## src/rtl/dma_pkg.sv

```systemverilog
// Shared DMA types: descriptor layout, sequencer state encoding and descriptor index helpers.
package dma_pkg;

    localparam int DMA_MAX_NUM_DESC = 8;
    localparam int DMA_DESC_IDX_W   = $clog2(DMA_MAX_NUM_DESC + 1);

    typedef logic [DMA_DESC_IDX_W-1:0] dma_desc_idx_t;

    typedef struct packed {
        logic [31:0] src_addr;
        logic [31:0] dst_addr;
        logic [31:0] num_bytes;
    } s_dma_desc_t;

    typedef enum logic [2:0] {
        DMA_ST_IDLE,
        DMA_ST_CFG,
        DMA_ST_RUN,
        DMA_ST_DRAIN,
        DMA_ST_DONE
    } dma_fsm_st_t;

    // Advance a slot index, parking it on num_desc once the table is exhausted
    function automatic dma_desc_idx_t dma_idx_inc(input dma_desc_idx_t idx, input int num_desc);
        if (int'(idx) >= num_desc) begin
            return idx;
        end
        return idx + dma_desc_idx_t'(1);
    endfunction

endpackage

```

## src/rtl/dma_fsm.sv

```systemverilog
// DMA sequencer: walks the CSR descriptor table and starts the read/write streamers per slot.
// Optional per-descriptor watchdog is enabled by defining DMA_FSM_WATCHDOG_EN.
module dma_fsm
    import dma_pkg::*;
#(
    parameter int DMA_NUM_DESC    = 2,
    parameter int DMA_WDOG_CYCLES = 65536,
    localparam int IDX_W          = $clog2(DMA_NUM_DESC + 1)
) (
    input  logic                    clk,
    input  logic                    rst_n,
    input  logic                    dma_go_i,
    input  logic                    dma_abort_i,
    input  s_dma_desc_t             dma_desc_i [DMA_NUM_DESC],
    input  logic [DMA_NUM_DESC-1:0] dma_desc_en_i,
    output s_dma_desc_t             dma_desc_o,
    output logic                    dma_rd_stream_valid_o,
    output logic                    dma_wr_stream_valid_o,
    input  logic                    dma_rd_stream_done_i,
    input  logic                    dma_wr_stream_done_i,
    input  logic                    dma_axi_pend_i,
    input  logic                    dma_axi_err_i,
    output logic                    dma_active_o,
    output logic                    dma_done_o,
    output logic                    dma_error_o,
    output logic                    dma_abort_o,
    output logic [IDX_W-1:0]        dma_desc_idx_o
);

    if (DMA_NUM_DESC < 1 || DMA_NUM_DESC > DMA_MAX_NUM_DESC || DMA_WDOG_CYCLES < 1) begin : g_bad_param
        $error("dma_fsm: DMA_NUM_DESC must be 1..8 and DMA_WDOG_CYCLES at least 1");
    end

    dma_fsm_st_t   state, state_nxt;
    dma_desc_idx_t idx, idx_nxt;
    s_dma_desc_t   desc_q, desc_nxt;
    s_dma_desc_t   cur_desc;
    logic          cur_en;
    logic          run_first, run_first_nxt;
    logic          rd_seen, rd_seen_nxt, rd_seen_now;
    logic          wr_seen, wr_seen_nxt, wr_seen_now;
    logic          abort_pend, abort_pend_nxt;
    logic          error_q, error_nxt;
    logic          abort_q, abort_nxt;

`ifdef DMA_FSM_WATCHDOG_EN
    localparam logic [31:0] WDOG_LIMIT = 32'(DMA_WDOG_CYCLES);
    logic [31:0] wdog_cnt, wdog_nxt;
`endif

    // Slot selected by the current index; out-of-range reads as a disabled empty slot
    always_comb begin
        cur_desc = '0;
        cur_en   = 1'b0;
        for (int i = 0; i < DMA_NUM_DESC; i++) begin
            if (idx == dma_desc_idx_t'(i)) begin
                cur_desc = dma_desc_i[i];
                cur_en   = dma_desc_en_i[i];
            end
        end
    end

    assign rd_seen_now = rd_seen | dma_rd_stream_done_i;
    assign wr_seen_now = wr_seen | dma_wr_stream_done_i;

    always_comb begin
        state_nxt      = state;
        idx_nxt        = idx;
        desc_nxt       = desc_q;
        run_first_nxt  = 1'b0;
        rd_seen_nxt    = rd_seen;
        wr_seen_nxt    = wr_seen;
        abort_pend_nxt = abort_pend;
        error_nxt      = error_q;
        abort_nxt      = abort_q;

        // A bus error anywhere in an operation stops it at the next safe point
        if (state != DMA_ST_IDLE && dma_axi_err_i) begin
            error_nxt      = 1'b1;
            abort_pend_nxt = 1'b1;
        end

        case (state)
            DMA_ST_IDLE: begin
                if (dma_go_i) begin
                    error_nxt      = 1'b0;
                    abort_nxt      = 1'b0;
                    abort_pend_nxt = 1'b0;
                    idx_nxt        = '0;
                    rd_seen_nxt    = 1'b0;
                    wr_seen_nxt    = 1'b0;
                    state_nxt      = DMA_ST_CFG;
                end
            end
            DMA_ST_CFG: begin
                if (idx == dma_desc_idx_t'(DMA_NUM_DESC)) begin
                    state_nxt = DMA_ST_DONE;
                end else if (abort_pend || dma_abort_i) begin
                    abort_nxt = 1'b1;
                    state_nxt = DMA_ST_DONE;
                end else if (!cur_en || cur_desc.num_bytes == 32'd0) begin
                    idx_nxt = dma_idx_inc(idx, DMA_NUM_DESC);
                end else begin
                    desc_nxt      = cur_desc;
                    run_first_nxt = 1'b1;
                    state_nxt     = DMA_ST_RUN;
                end
            end
            DMA_ST_RUN: begin
                // Streamers cannot be cancelled, so an abort only waits for both dones
                if (dma_abort_i) begin
                    abort_pend_nxt = 1'b1;
                end
                rd_seen_nxt = rd_seen_now;
                wr_seen_nxt = wr_seen_now;
                if (rd_seen_now && wr_seen_now) begin
                    rd_seen_nxt = 1'b0;
                    wr_seen_nxt = 1'b0;
                    state_nxt   = DMA_ST_DRAIN;
                end
            end
            DMA_ST_DRAIN: begin
                if (dma_abort_i) begin
                    abort_pend_nxt = 1'b1;
                end
                if (!dma_axi_pend_i) begin
                    if (error_q || abort_pend) begin
                        abort_nxt = abort_pend;
                        state_nxt = DMA_ST_DONE;
                    end else begin
                        idx_nxt   = dma_idx_inc(idx, DMA_NUM_DESC);
                        state_nxt = DMA_ST_CFG;
                    end
                end
            end
            DMA_ST_DONE: begin
                state_nxt = DMA_ST_IDLE;
            end
            default: begin
                state_nxt = DMA_ST_IDLE;
            end
        endcase

`ifdef DMA_FSM_WATCHDOG_EN
        // Counter restarts with each descriptor and parks at the limit once it fires
        wdog_nxt = wdog_cnt;
        if (state == DMA_ST_CFG && state_nxt == DMA_ST_RUN) begin
            wdog_nxt = '0;
        end else if (state == DMA_ST_RUN || state == DMA_ST_DRAIN) begin
            wdog_nxt = wdog_cnt + 32'd1;
            if (wdog_nxt >= WDOG_LIMIT) begin
                error_nxt   = 1'b1;
                rd_seen_nxt = 1'b0;
                wr_seen_nxt = 1'b0;
                state_nxt   = DMA_ST_DONE;
            end
        end
`endif
    end

    always_ff @(posedge clk or negedge rst_n) begin
        if (!rst_n) begin
            state      <= DMA_ST_IDLE;
            idx        <= '0;
            desc_q     <= '0;
            run_first  <= 1'b0;
            rd_seen    <= 1'b0;
            wr_seen    <= 1'b0;
            abort_pend <= 1'b0;
            error_q    <= 1'b0;
            abort_q    <= 1'b0;
        end else begin
            state      <= state_nxt;
            idx        <= idx_nxt;
            desc_q     <= desc_nxt;
            run_first  <= run_first_nxt;
            rd_seen    <= rd_seen_nxt;
            wr_seen    <= wr_seen_nxt;
            abort_pend <= abort_pend_nxt;
            error_q    <= error_nxt;
            abort_q    <= abort_nxt;
        end
    end

`ifdef DMA_FSM_WATCHDOG_EN
    always_ff @(posedge clk or negedge rst_n) begin
        if (!rst_n) begin
            wdog_cnt <= '0;
        end else begin
            wdog_cnt <= wdog_nxt;
        end
    end
`endif

    assign dma_desc_o            = desc_q;
    assign dma_rd_stream_valid_o = (state == DMA_ST_RUN) && run_first;
    assign dma_wr_stream_valid_o = (state == DMA_ST_RUN) && run_first;
    assign dma_active_o          = (state != DMA_ST_IDLE);
    assign dma_done_o            = (state == DMA_ST_DONE);
    assign dma_error_o           = error_q;
    assign dma_abort_o           = abort_q;
    assign dma_desc_idx_o        = idx[IDX_W-1:0];

endmodule

```

## config.mk

```make
export PLATFORM = ihp-sg13g2
export DESIGN_NAME = dma_fsm
export DESIGN_NICKNAME = d
export VERILOG_FILES = /design/src/rtl/dma_pkg.sv /design/src/rtl/dma_fsm.sv
export SDC_FILE = /design/constraint.sdc
export NUM_CORES = 1
export LEC_CHECK = 0
export BUFFER_PORTS_ARGS = -buffer_cell sg13g2_buf_2
export CORE_AREA = 30 30 205 164
export DETAILED_ROUTE_END_ITERATION = 6
export DIE_AREA = 0 0 235 194
export PLACE_DENSITY = 0.83
export SYNTH_ARGS = -nofsm -noshare
export SYNTH_HDL_FRONTEND = slang
export SYNTH_SLANG_ARGS = --single-unit
export TNS_END_PERCENT = 100
```

## constraint.sdc

```tcl
create_clock -name clk -period 1.6 [get_ports clk]
set_input_delay 0.16 -clock clk [delete_from_list [all_inputs] [get_ports clk]]
set_output_delay 0.16 -clock clk [all_outputs]
set_load 0.005 [all_outputs]
```

# ---- Word level (Yosys, flattened, before mapping)
# Index checks and enable logic that the tools add are counted.
dict set report op_classes {
  add_sub_neg 1
  order_cmp 1
  n_eq_ne 16
  muxes 51
  bitwise 5
  reduce_logical 19
}
# operator count
set op_table {}
lappend op_table {{96-bit 2-to-1 mux} 2}
lappend op_table {{4-bit 2-to-1 mux} 9}
lappend op_table {{32-bit zero test} 1}
lappend op_table {{1-bit 2-to-1 mux} 27}
lappend op_table {{3-bit 2-to-1 mux} 7}
lappend op_table {{2-bit != test, second input constant} 9}
lappend op_table {{3-bit one-hot mux with 4 select lines} 1}
lappend op_table {{4-bit one-hot mux with 3 select lines} 1}
lappend op_table {{4-bit AND reduction} 2}
lappend op_table {{7-bit AND reduction} 1}
lappend op_table {{3-bit by 2-bit == test with 1-bit output, second input constant} 2}
lappend op_table {{1-bit one-hot mux with 2 select lines} 3}
lappend op_table {{6-bit AND reduction} 1}
lappend op_table {{3-bit nonzero test} 2}
lappend op_table {{4-bit by 1-bit adder with 4-bit output, second input constant} 1}
lappend op_table {{4-bit by 1-bit == test with 1-bit output, second input constant} 1}
lappend op_table {{4-bit by 2-bit == test with 1-bit output, second input constant} 1}
lappend op_table {{4-bit by 2-bit >= comparator with 1-bit output, second input constant} 1}
lappend op_table {{4-bit zero test} 1}
lappend op_table {{4-bit != test, second input constant} 1}
lappend op_table {{3-bit by 1-bit == test with 1-bit output, second input constant} 1}
lappend op_table {{3-bit == test, second input constant} 1}
lappend op_table {{1-bit logical AND} 3}
lappend op_table {{3-bit zero test} 1}
lappend op_table {{8 further kinds} 13}
dict set report word_totals {
  regBits 109
  input_bits 202
  output_inout_bits 104
  word_cells 104
}

# ---- Logic depth before layout (Yosys ltp)
# Gate-level depths: netlist of the first run.
dict set report depth {
  ltp_word 14
  ltp_mapped 11
  depth_no_buf 6
}

# ---- Worst setup path before layout of the first run
# Ideal clock, no wire load.
dict set report synth_timing {
  kind {reg-to-reg}
  start {reg idx[0]}
  end {reg desc_q (netlist bit dma_desc_o[10])}
  setup_ps 127
  arrival_time_ps 1107
  required_ps 1473
  setup_slack_ps 366
  path_stages_with_launch 11
  path_buffers 5
  synth_period_minus_slack_ps 1234
  path_cell_list {dfrbpq_1 buf_8 mux2_1 and2_1 buf_2 nand4_1 a21o_1 buf_8 buf_16 buf_8 o21ai_1}
}
dict set report synth_between {
  elab_chain_len 7
  word_cells_on_any_way 13
  classes_between {2 x eq/ne; 4 x mux; 2 x bitwise; 5 x reduce/logical}
}
# element line_no
set synth_lines {}
lappend synth_lines {{start, declared} dma_fsm.sv:35} ;# dma_desc_idx_t idx, idx_nxt;
lappend synth_lines {{start signal, assigned} dma_fsm.sv:174} ;# idx <= idx_nxt;
lappend synth_lines {{4-bit zero test} dma_fsm.sv:56} ;# if (idx == dma_desc_idx_t'(i)) begin
lappend synth_lines {{96-bit 2-to-1 mux or 1-bit 2-to-1 mux (tied branches) (2 in series)} dma_fsm.sv:56}
lappend synth_lines {{32-bit zero test or 1-bit zero test (tied branches)} dma_fsm.sv:101} ;# end else if (!cur_en || cur_desc.num_bytes == 32'd0) begin
lappend synth_lines {{1-bit logical OR} dma_fsm.sv:101}
lappend synth_lines {{1-bit NOT (no line)} -}
lappend synth_lines {{4-bit AND reduction (no line)} -}
lappend synth_lines {{end signal, assigned} dma_fsm.sv:175} ;# desc_q <= desc_nxt;
lappend synth_lines {{end, declared} dma_fsm.sv:36} ;# s_dma_desc_t desc_q, desc_nxt;
# Several ways; a longest one is shown, not always the timed one.
# A chain may end at the register's enable or synchronous reset.

# ---- Worst setup path after layout of the first run
dict set report layout_timing {
  start {reg idx[0]}
  end {reg desc_q (netlist bit dma_desc_o[34])}
}
# The elaborated chain is that of the path after synthesis.

==> results of run 1 <==
==> cells by family (layout without fill, tap and decap cells) <==
logic type      Yosys count  after routing  synth area share, %
compound gates          128            128                10.57
buf+inv                  61            439                7.771
flops                   109            109                47.45
mux                      99             99                15.96
simple gates            260            260                18.25
==> repair_timing <==
action | in CTS | in global routing
endpoints found under the setup margin | 16 | 16
pin swaps | 0 | 5
gates resized for setup | 6 | 12
setup buffers | 0 | 3
==> final timing paths <==
| kind | start | to | slack (ns) | depth (start not counted) |
|---|---|---|---|---|
| max in group asynchronous | rst_n | dma_desc_o[37] | 0.93 | 3 |
| setup reg to reg | idx[0] | dma_desc_o[34] | 0.05 | 11 |
| hold / removal | dma_go_i | dma_error_o | 0.04 | 2 |
| hold reg to reg | dma_desc_o[43] | dma_desc_o[43] | 0.28 | 2 |
| setup / recovery | idx[0] | dma_desc_o[34] | 0.05 | 11 |
| min in group asynchronous | rst_n | wr_seen | 0.28 | 2 |
==> cell type report <==
| type | count | area (sq um) |
|---|---|---|
| inverter | 8 | 43.55 |
| timing repair buffer | 411 | 3872 |
| sequential | 109 | 5342 |
| clock inverter | 3 | 16.33 |
| fill | 1121 | 8052 |
| multi-input combinational | 487 | 5040 |
| clock buffer | 17 | 749.3 |
==> power by group through the flow <==
stage | clock network [mW] | logic, mW | registers [mW]
finish | 2.26 | 4.13 | 5.97
global route | 2.38 | 4.55 | 6.07
CTS | 2.29 | 4.14 | 5.97
detailed placement | 0 | 4.11 | 5.99
global placement | 0 | 4.00 | 5.97
floorplan | 0 | 2.27 | 5.89
==> placed cells by master, fill, tap and decap left out <==
cell type,instances
a21o_1,4
a21oi_1,11
a221oi_1,1
a22oi_1,5
and2_1,6
and4_1,1
buf_1,67
buf_16,16
buf_2,322
buf_4,6
buf_8,17
dfrbpq_1,108
dfrbpq_2,1
inv_1,11
mux2_1,99
nand2_1,196
nand2b_1,4
nand3_1,5
nand3b_1,2
nand4_1,5
nor2_1,11
nor2b_1,5
nor3_1,10
nor3_2,1
nor4_1,9
nor4_2,2
o21ai_1,107
or2_1,3
==> registers in the layout (all words and copies together) (netlist names) <==
| name | count |
|---|---|
| dma_abort_o | 1 |
| abort_pend | 1 |
| wr_seen | 1 |
| dma_error_o | 1 |
| rd_seen | 1 |
| dma_desc_o | 96 |
| state | 3 |
| run_first | 1 |
| idx | 4 |
==> metal layers <==
metal   track usage, %  part of all wire [%]  vias to the layer above
Metal3           14.42                    44                      151
Metal5               0                     0                        -
Metal1               -                     -                     3083
Metal2           23.33                    53                     2678
Metal4         0.01952                   2.8                        0
==> cells in the mapped netlist <==
| cell type | n |
|---|---|
| a21o_1 | 4 |
| a21oi_1 | 11 |
| a221oi_1 | 1 |
| a22oi_1 | 5 |
| and2_1 | 6 |
| and4_1 | 1 |
| buf_1 | 25 |
| buf_16 | 3 |
| buf_2 | 4 |
| buf_4 | 2 |
| buf_8 | 19 |
| dfrbpq_1 | 109 |
| inv_1 | 8 |
| mux2_1 | 99 |
| nand2_1 | 196 |
| nand2b_1 | 4 |
| nand3_1 | 5 |
| nand3b_1 | 2 |
| nand4_1 | 5 |
| nor2_1 | 11 |
| nor2b_1 | 5 |
| nor3_1 | 10 |
| nor3_2 | 1 |
| nor4_1 | 9 |
| nor4_2 | 2 |
| o21ai_1 | 107 |
| or2_1 | 3 |
==> through the flow <==
step,utilization (%),setup slack [ns]
2_1_floorplan,-,0.3659
3_3_place_gp,61.36,0.03387
3_5_place_dp,61.39,-0.1429
4_1_cts,64.76,0.04233
5_1_grt,65.16,-0.008267
6_report,65.16,0.04793
==> impl_metrics.toml, run 1 <==
[final_layout]
fin_cells = 1035
drive_above_1_share_pct = 35.27
diodes = 0
postLayoutCellArea_sq_mm = 0.01506
area_delta_synth_final_pct = 33.84
nets = 1236

[setup_path]
critPathKind = "flip-flop to flip-flop"
crit_chain = "buf_4 -> buf_1 -> a21oi_1 -> nor4_2 -> a21o_1 -> buf_8 -> buf_8 -> buf_4 -> buf_2 -> nand2_1 -> o21ai_1"
critPathTopFamily = "buffers and inverters"
crit_buf_inv = 6
cp_slowest_cell = "dfrbpq_2"
cp-end-kind = "flip-flop"
crit_arrival_ns = 1.71
startpoint_type = "flip-flop"
critPathMaxFanout = 8
crit_required_ns = 1.76
critPathMaxStageDelay_ns = 0.23

[power]
power.switching_mw = 3.324
p_int_mw = 9.026
sw_frac_of_total_pct = 26.91
seqPwrFrac_pct = 48.3
p_leak_nw = 625.6
power_density_mw_per_mm2 = 819.9
ir_worst_vdd_uv = 10570
pwr-share-comb_pct = 33.4
p_total_mw = 12.35
clkPwrFrac_pct = 18.3

[job]
max-cap-violations = 0

[synthesis]
syn_nets = 859
ys_warn_count = 1
avgSynthCellArea_sq_um = 17.13
synth_top_cells_by_area = "dfrbpq_1 47%, mux2_1 16%, nand2_1 13%"
netlist_area_sq_mm = 0.01125
synth_cell_type_count = 27
yosysTopAreaCellShare_pct = 47.45
ys_ff_latch = 109
synth.largest_area_cell = "dfrbpq_1"
synthCells = 657
ys_seq_area_share_pct = 47.45

[route]
wl_per_cell_microns = 31.64
drt_pass1_iterations = 5
totalWireLength_microns = 32750
vias_per_cell = 5.712
drtIter0Drc = 365
drc_errors = 0
wl_metal2_microns = 17500
vias = 5912
wl_metal3_microns = 14320
antenna_left = 0
route.metal4.wl_microns = 926

[floorplanning]
ios = 306
design.die.area_sq_mm = 0.04559
num_rows = 35
die_height_microns = 194
start_util_pct = 48.69
tap_cells = 0
design.core.area_sq_mm = 0.02312
die_x_microns = 235

[sta]
fin_hold_ws_ns = 0.04122
tns_ns = 0
slew_viol_final = 0
finClkSkew_ns = 0.003871
relSlewSlack_pct = 86.71
hold_viol_final = 0
max_freq_ghz = 0.6443
min_period_over_period_pct = 97.00
setup_viol = 0
tightest_slew_ns = 0.3331
drv_fanout = 1
layout_min_cycle_time_ns = 1.552

[cts]
cts_made_buffers = 17
ctsHtreeMaxLevel = 4
cts_tree = "built"
cts_hold_buf = 0
clkLatencyLatePin_ns = 0.29
clkTransAtPathRegs_ns = 0.03
root_buffer = "buf_8"
cts_sinks = 109
cts_max_path_buffers = 2

[hold_path]
hold_path.class = "input pin to flip-flop"

[global_routing]
grt_pass1_wl_microns = 46070
grt_pass1_vias = 6045
grt_max_degree = 17
grt_use_total_pct = 9.186
overflow = 0
antenna_found_initial = 0

[placed_design]
io_buffers = 305
place_inst = 1012
hpwl_microns = 28290
postPlaceCellArea_sq_mm = 0.01419
gp_congestion = 0.6017

[status]
status = "finished, violations left"
violations = "fanout limit"
Power figures use the tool's default switching activity.
==> run 2, diff against run 1 <==
PLACE_DENSITY = 0.94   (was 0.83)
==> impl_metrics.toml, run 2 (synthesized netlist as in run 1, its figures left out) <==
[sta]
relSlewSlack_pct = 88.54
setup_viol = 0
max_freq_ghz = 0.6445
tightest_slew_ns = 0.2875
drv_fanout = 1
tns_ns = 0
fin_hold_ws_ns = 0.03750
hold_viol_final = 0
finClkSkew_ns = 0.003902
min_period_over_period_pct = 96.98
layout_min_cycle_time_ns = 1.552
slew_viol_final = 0
grt_setup_unrepaired = "yes"

[cts]
cts_hold_buf = 0
cts_sinks = 109
cts_max_path_buffers = 2
clkTransAtPathRegs_ns = 0.03
ctsHtreeMaxLevel = 4
clkLatencyLatePin_ns = 0.30
root_buffer = "buf_8"
cts_made_buffers = 17
cts_tree = "built"

[placed_design]
gp_congestion = 0.6195
hpwl_microns = 28880
place_inst = 1017
io_buffers = 305

[hold_path]
hold_path.class = "input pin to flip-flop"

[final_layout]
drive_above_1_share_pct = 35.10
largest_reg_flops = 96
area_delta_synth_final_pct = 35.21
fin_cells = 1040
final_common_cell = "buf_2"
fill_cells = 1098
mostFrequentLayoutCells = "313 x buf_2, 195 x nand2_1, 109 x dfrbpq_1"
diodes = 0
nets = 1241
utilization_pct = 65.83

[route]
vias_per_cell = 5.869
wl_metal3_microns = 15540
antenna_left = 0
drtIter0Drc = 331
wl_metal2_microns = 17620
wl_per_cell_microns = 32.71
route.metal4.wl_microns = 849
drt_pass1_iterations = 4
vias = 6104
totalWireLength_microns = 34010
drc_errors = 0

[status]
violations = "fanout limit"
status = "finished, violations left"

[setup_path]
critPathMaxFanout = 8
crit_arrival_ns = 1.71
crit_required_ns = 1.76
startpoint_type = "flip-flop"
cp-end-kind = "flip-flop"
critPathKind = "flip-flop to flip-flop"

[power]
p_leak_nw = 624.4
ir_worst_vdd_uv = 12550
power_density_mw_per_mm2 = 824.7

[floorplanning]
design.core.area_sq_mm = 0.02312
die_x_microns = 235
num_rows = 35
ios = 306
start_util_pct = 48.69
tap_cells = 0
design.die.area_sq_mm = 0.04559
die_height_microns = 194

[global_routing]
antenna_found_initial = 0
grt_pass1_wl_microns = 47790
grt_pass1_vias = 6266
grt_max_degree = 17
grt_use_total_pct = 9.510
overflow = 0

[job]
max-cap-violations = 0
## run 2: cell count changes in the layout (fill, tap and decap cells not counted), sizes merged
cell  before  now
buf      428  433
## run 2: where the power goes
group | internal, mW | switching, mW
Combinational | 2.11 | 2.21
Clock | 1.50 | 0.774
Sequential | 5.48 | 0.468
Total | 9.09 | 3.46
## run 2: path summary, 6_finish.rpt
kind / startpoint / to / slack (ns) / depth (start not counted)
max: idx[0] / dma_desc_o[46] / 0.05 / 11
min: dma_go_i / dma_error_o / 0.04 / 2
max reg2reg: idx[0] / dma_desc_o[46] / 0.05 / 11
min reg2reg: dma_desc_o[93] / dma_desc_o[93] / 0.28 / 2
max in group asynchronous: rst_n / dma_desc_o[17] / 0.97 / 3
min in group asynchronous: rst_n / rd_seen / 0.12 / 1
## run 2: cell type report
cell class / instances / area (sq um) / share of cell area [%]
sequential: 109 / 5340 / 35.09
multi-input combinational: 487 / 5059 / 33.24
timing repair buffer: 416 / 4010 / 26.35
clock buffer: 17 / 749.3 / 4.924
inverter: 8 / 43.55 / 0.2862
clock inverter: 3 / 16.33 / 0.1073
## run 2: timing repair
item | CTS | global route
setup buffers | 1 | 2
pin swaps | 2 | 10
gates resized for setup | 2 | 29
endpoints found under the setup margin | 8 | 67
## run 2: metrics by stage
stage | total power, mW | worst slack [ns] | instance area [sq um]
after floorplan | 8.157 | 0.3659 | 11250
after global placement | 9.997 | 0.05789 | 14210
after detailed placement | 10.19 | -0.005538 | 14210
after CTS | 12.50 | 0.003431 | 14990
after global routing | 13.18 | -0.03377 | 15220
final | 12.55 | 0.04833 | 15220
## run 2: layer usage
layer	share of wire (%)	track usage (%)
Metal2	52	23.01
Metal3	46	15.69
Metal4	2.5	0.1756
Metal5	0	0
## run 2: worst max-delay path, cell delays in order (launching register included)
cell      delay [ns]
dfrbpq_1        0.19
buf_8           0.09
buf_4           0.10
nor2b_1         0.11
nand4_1         0.11
a22oi_1         0.16
a21o_2          0.20
buf_8           0.11
buf_4           0.10
buf_4           0.11
nand2_1         0.07
o21ai_1         0.06
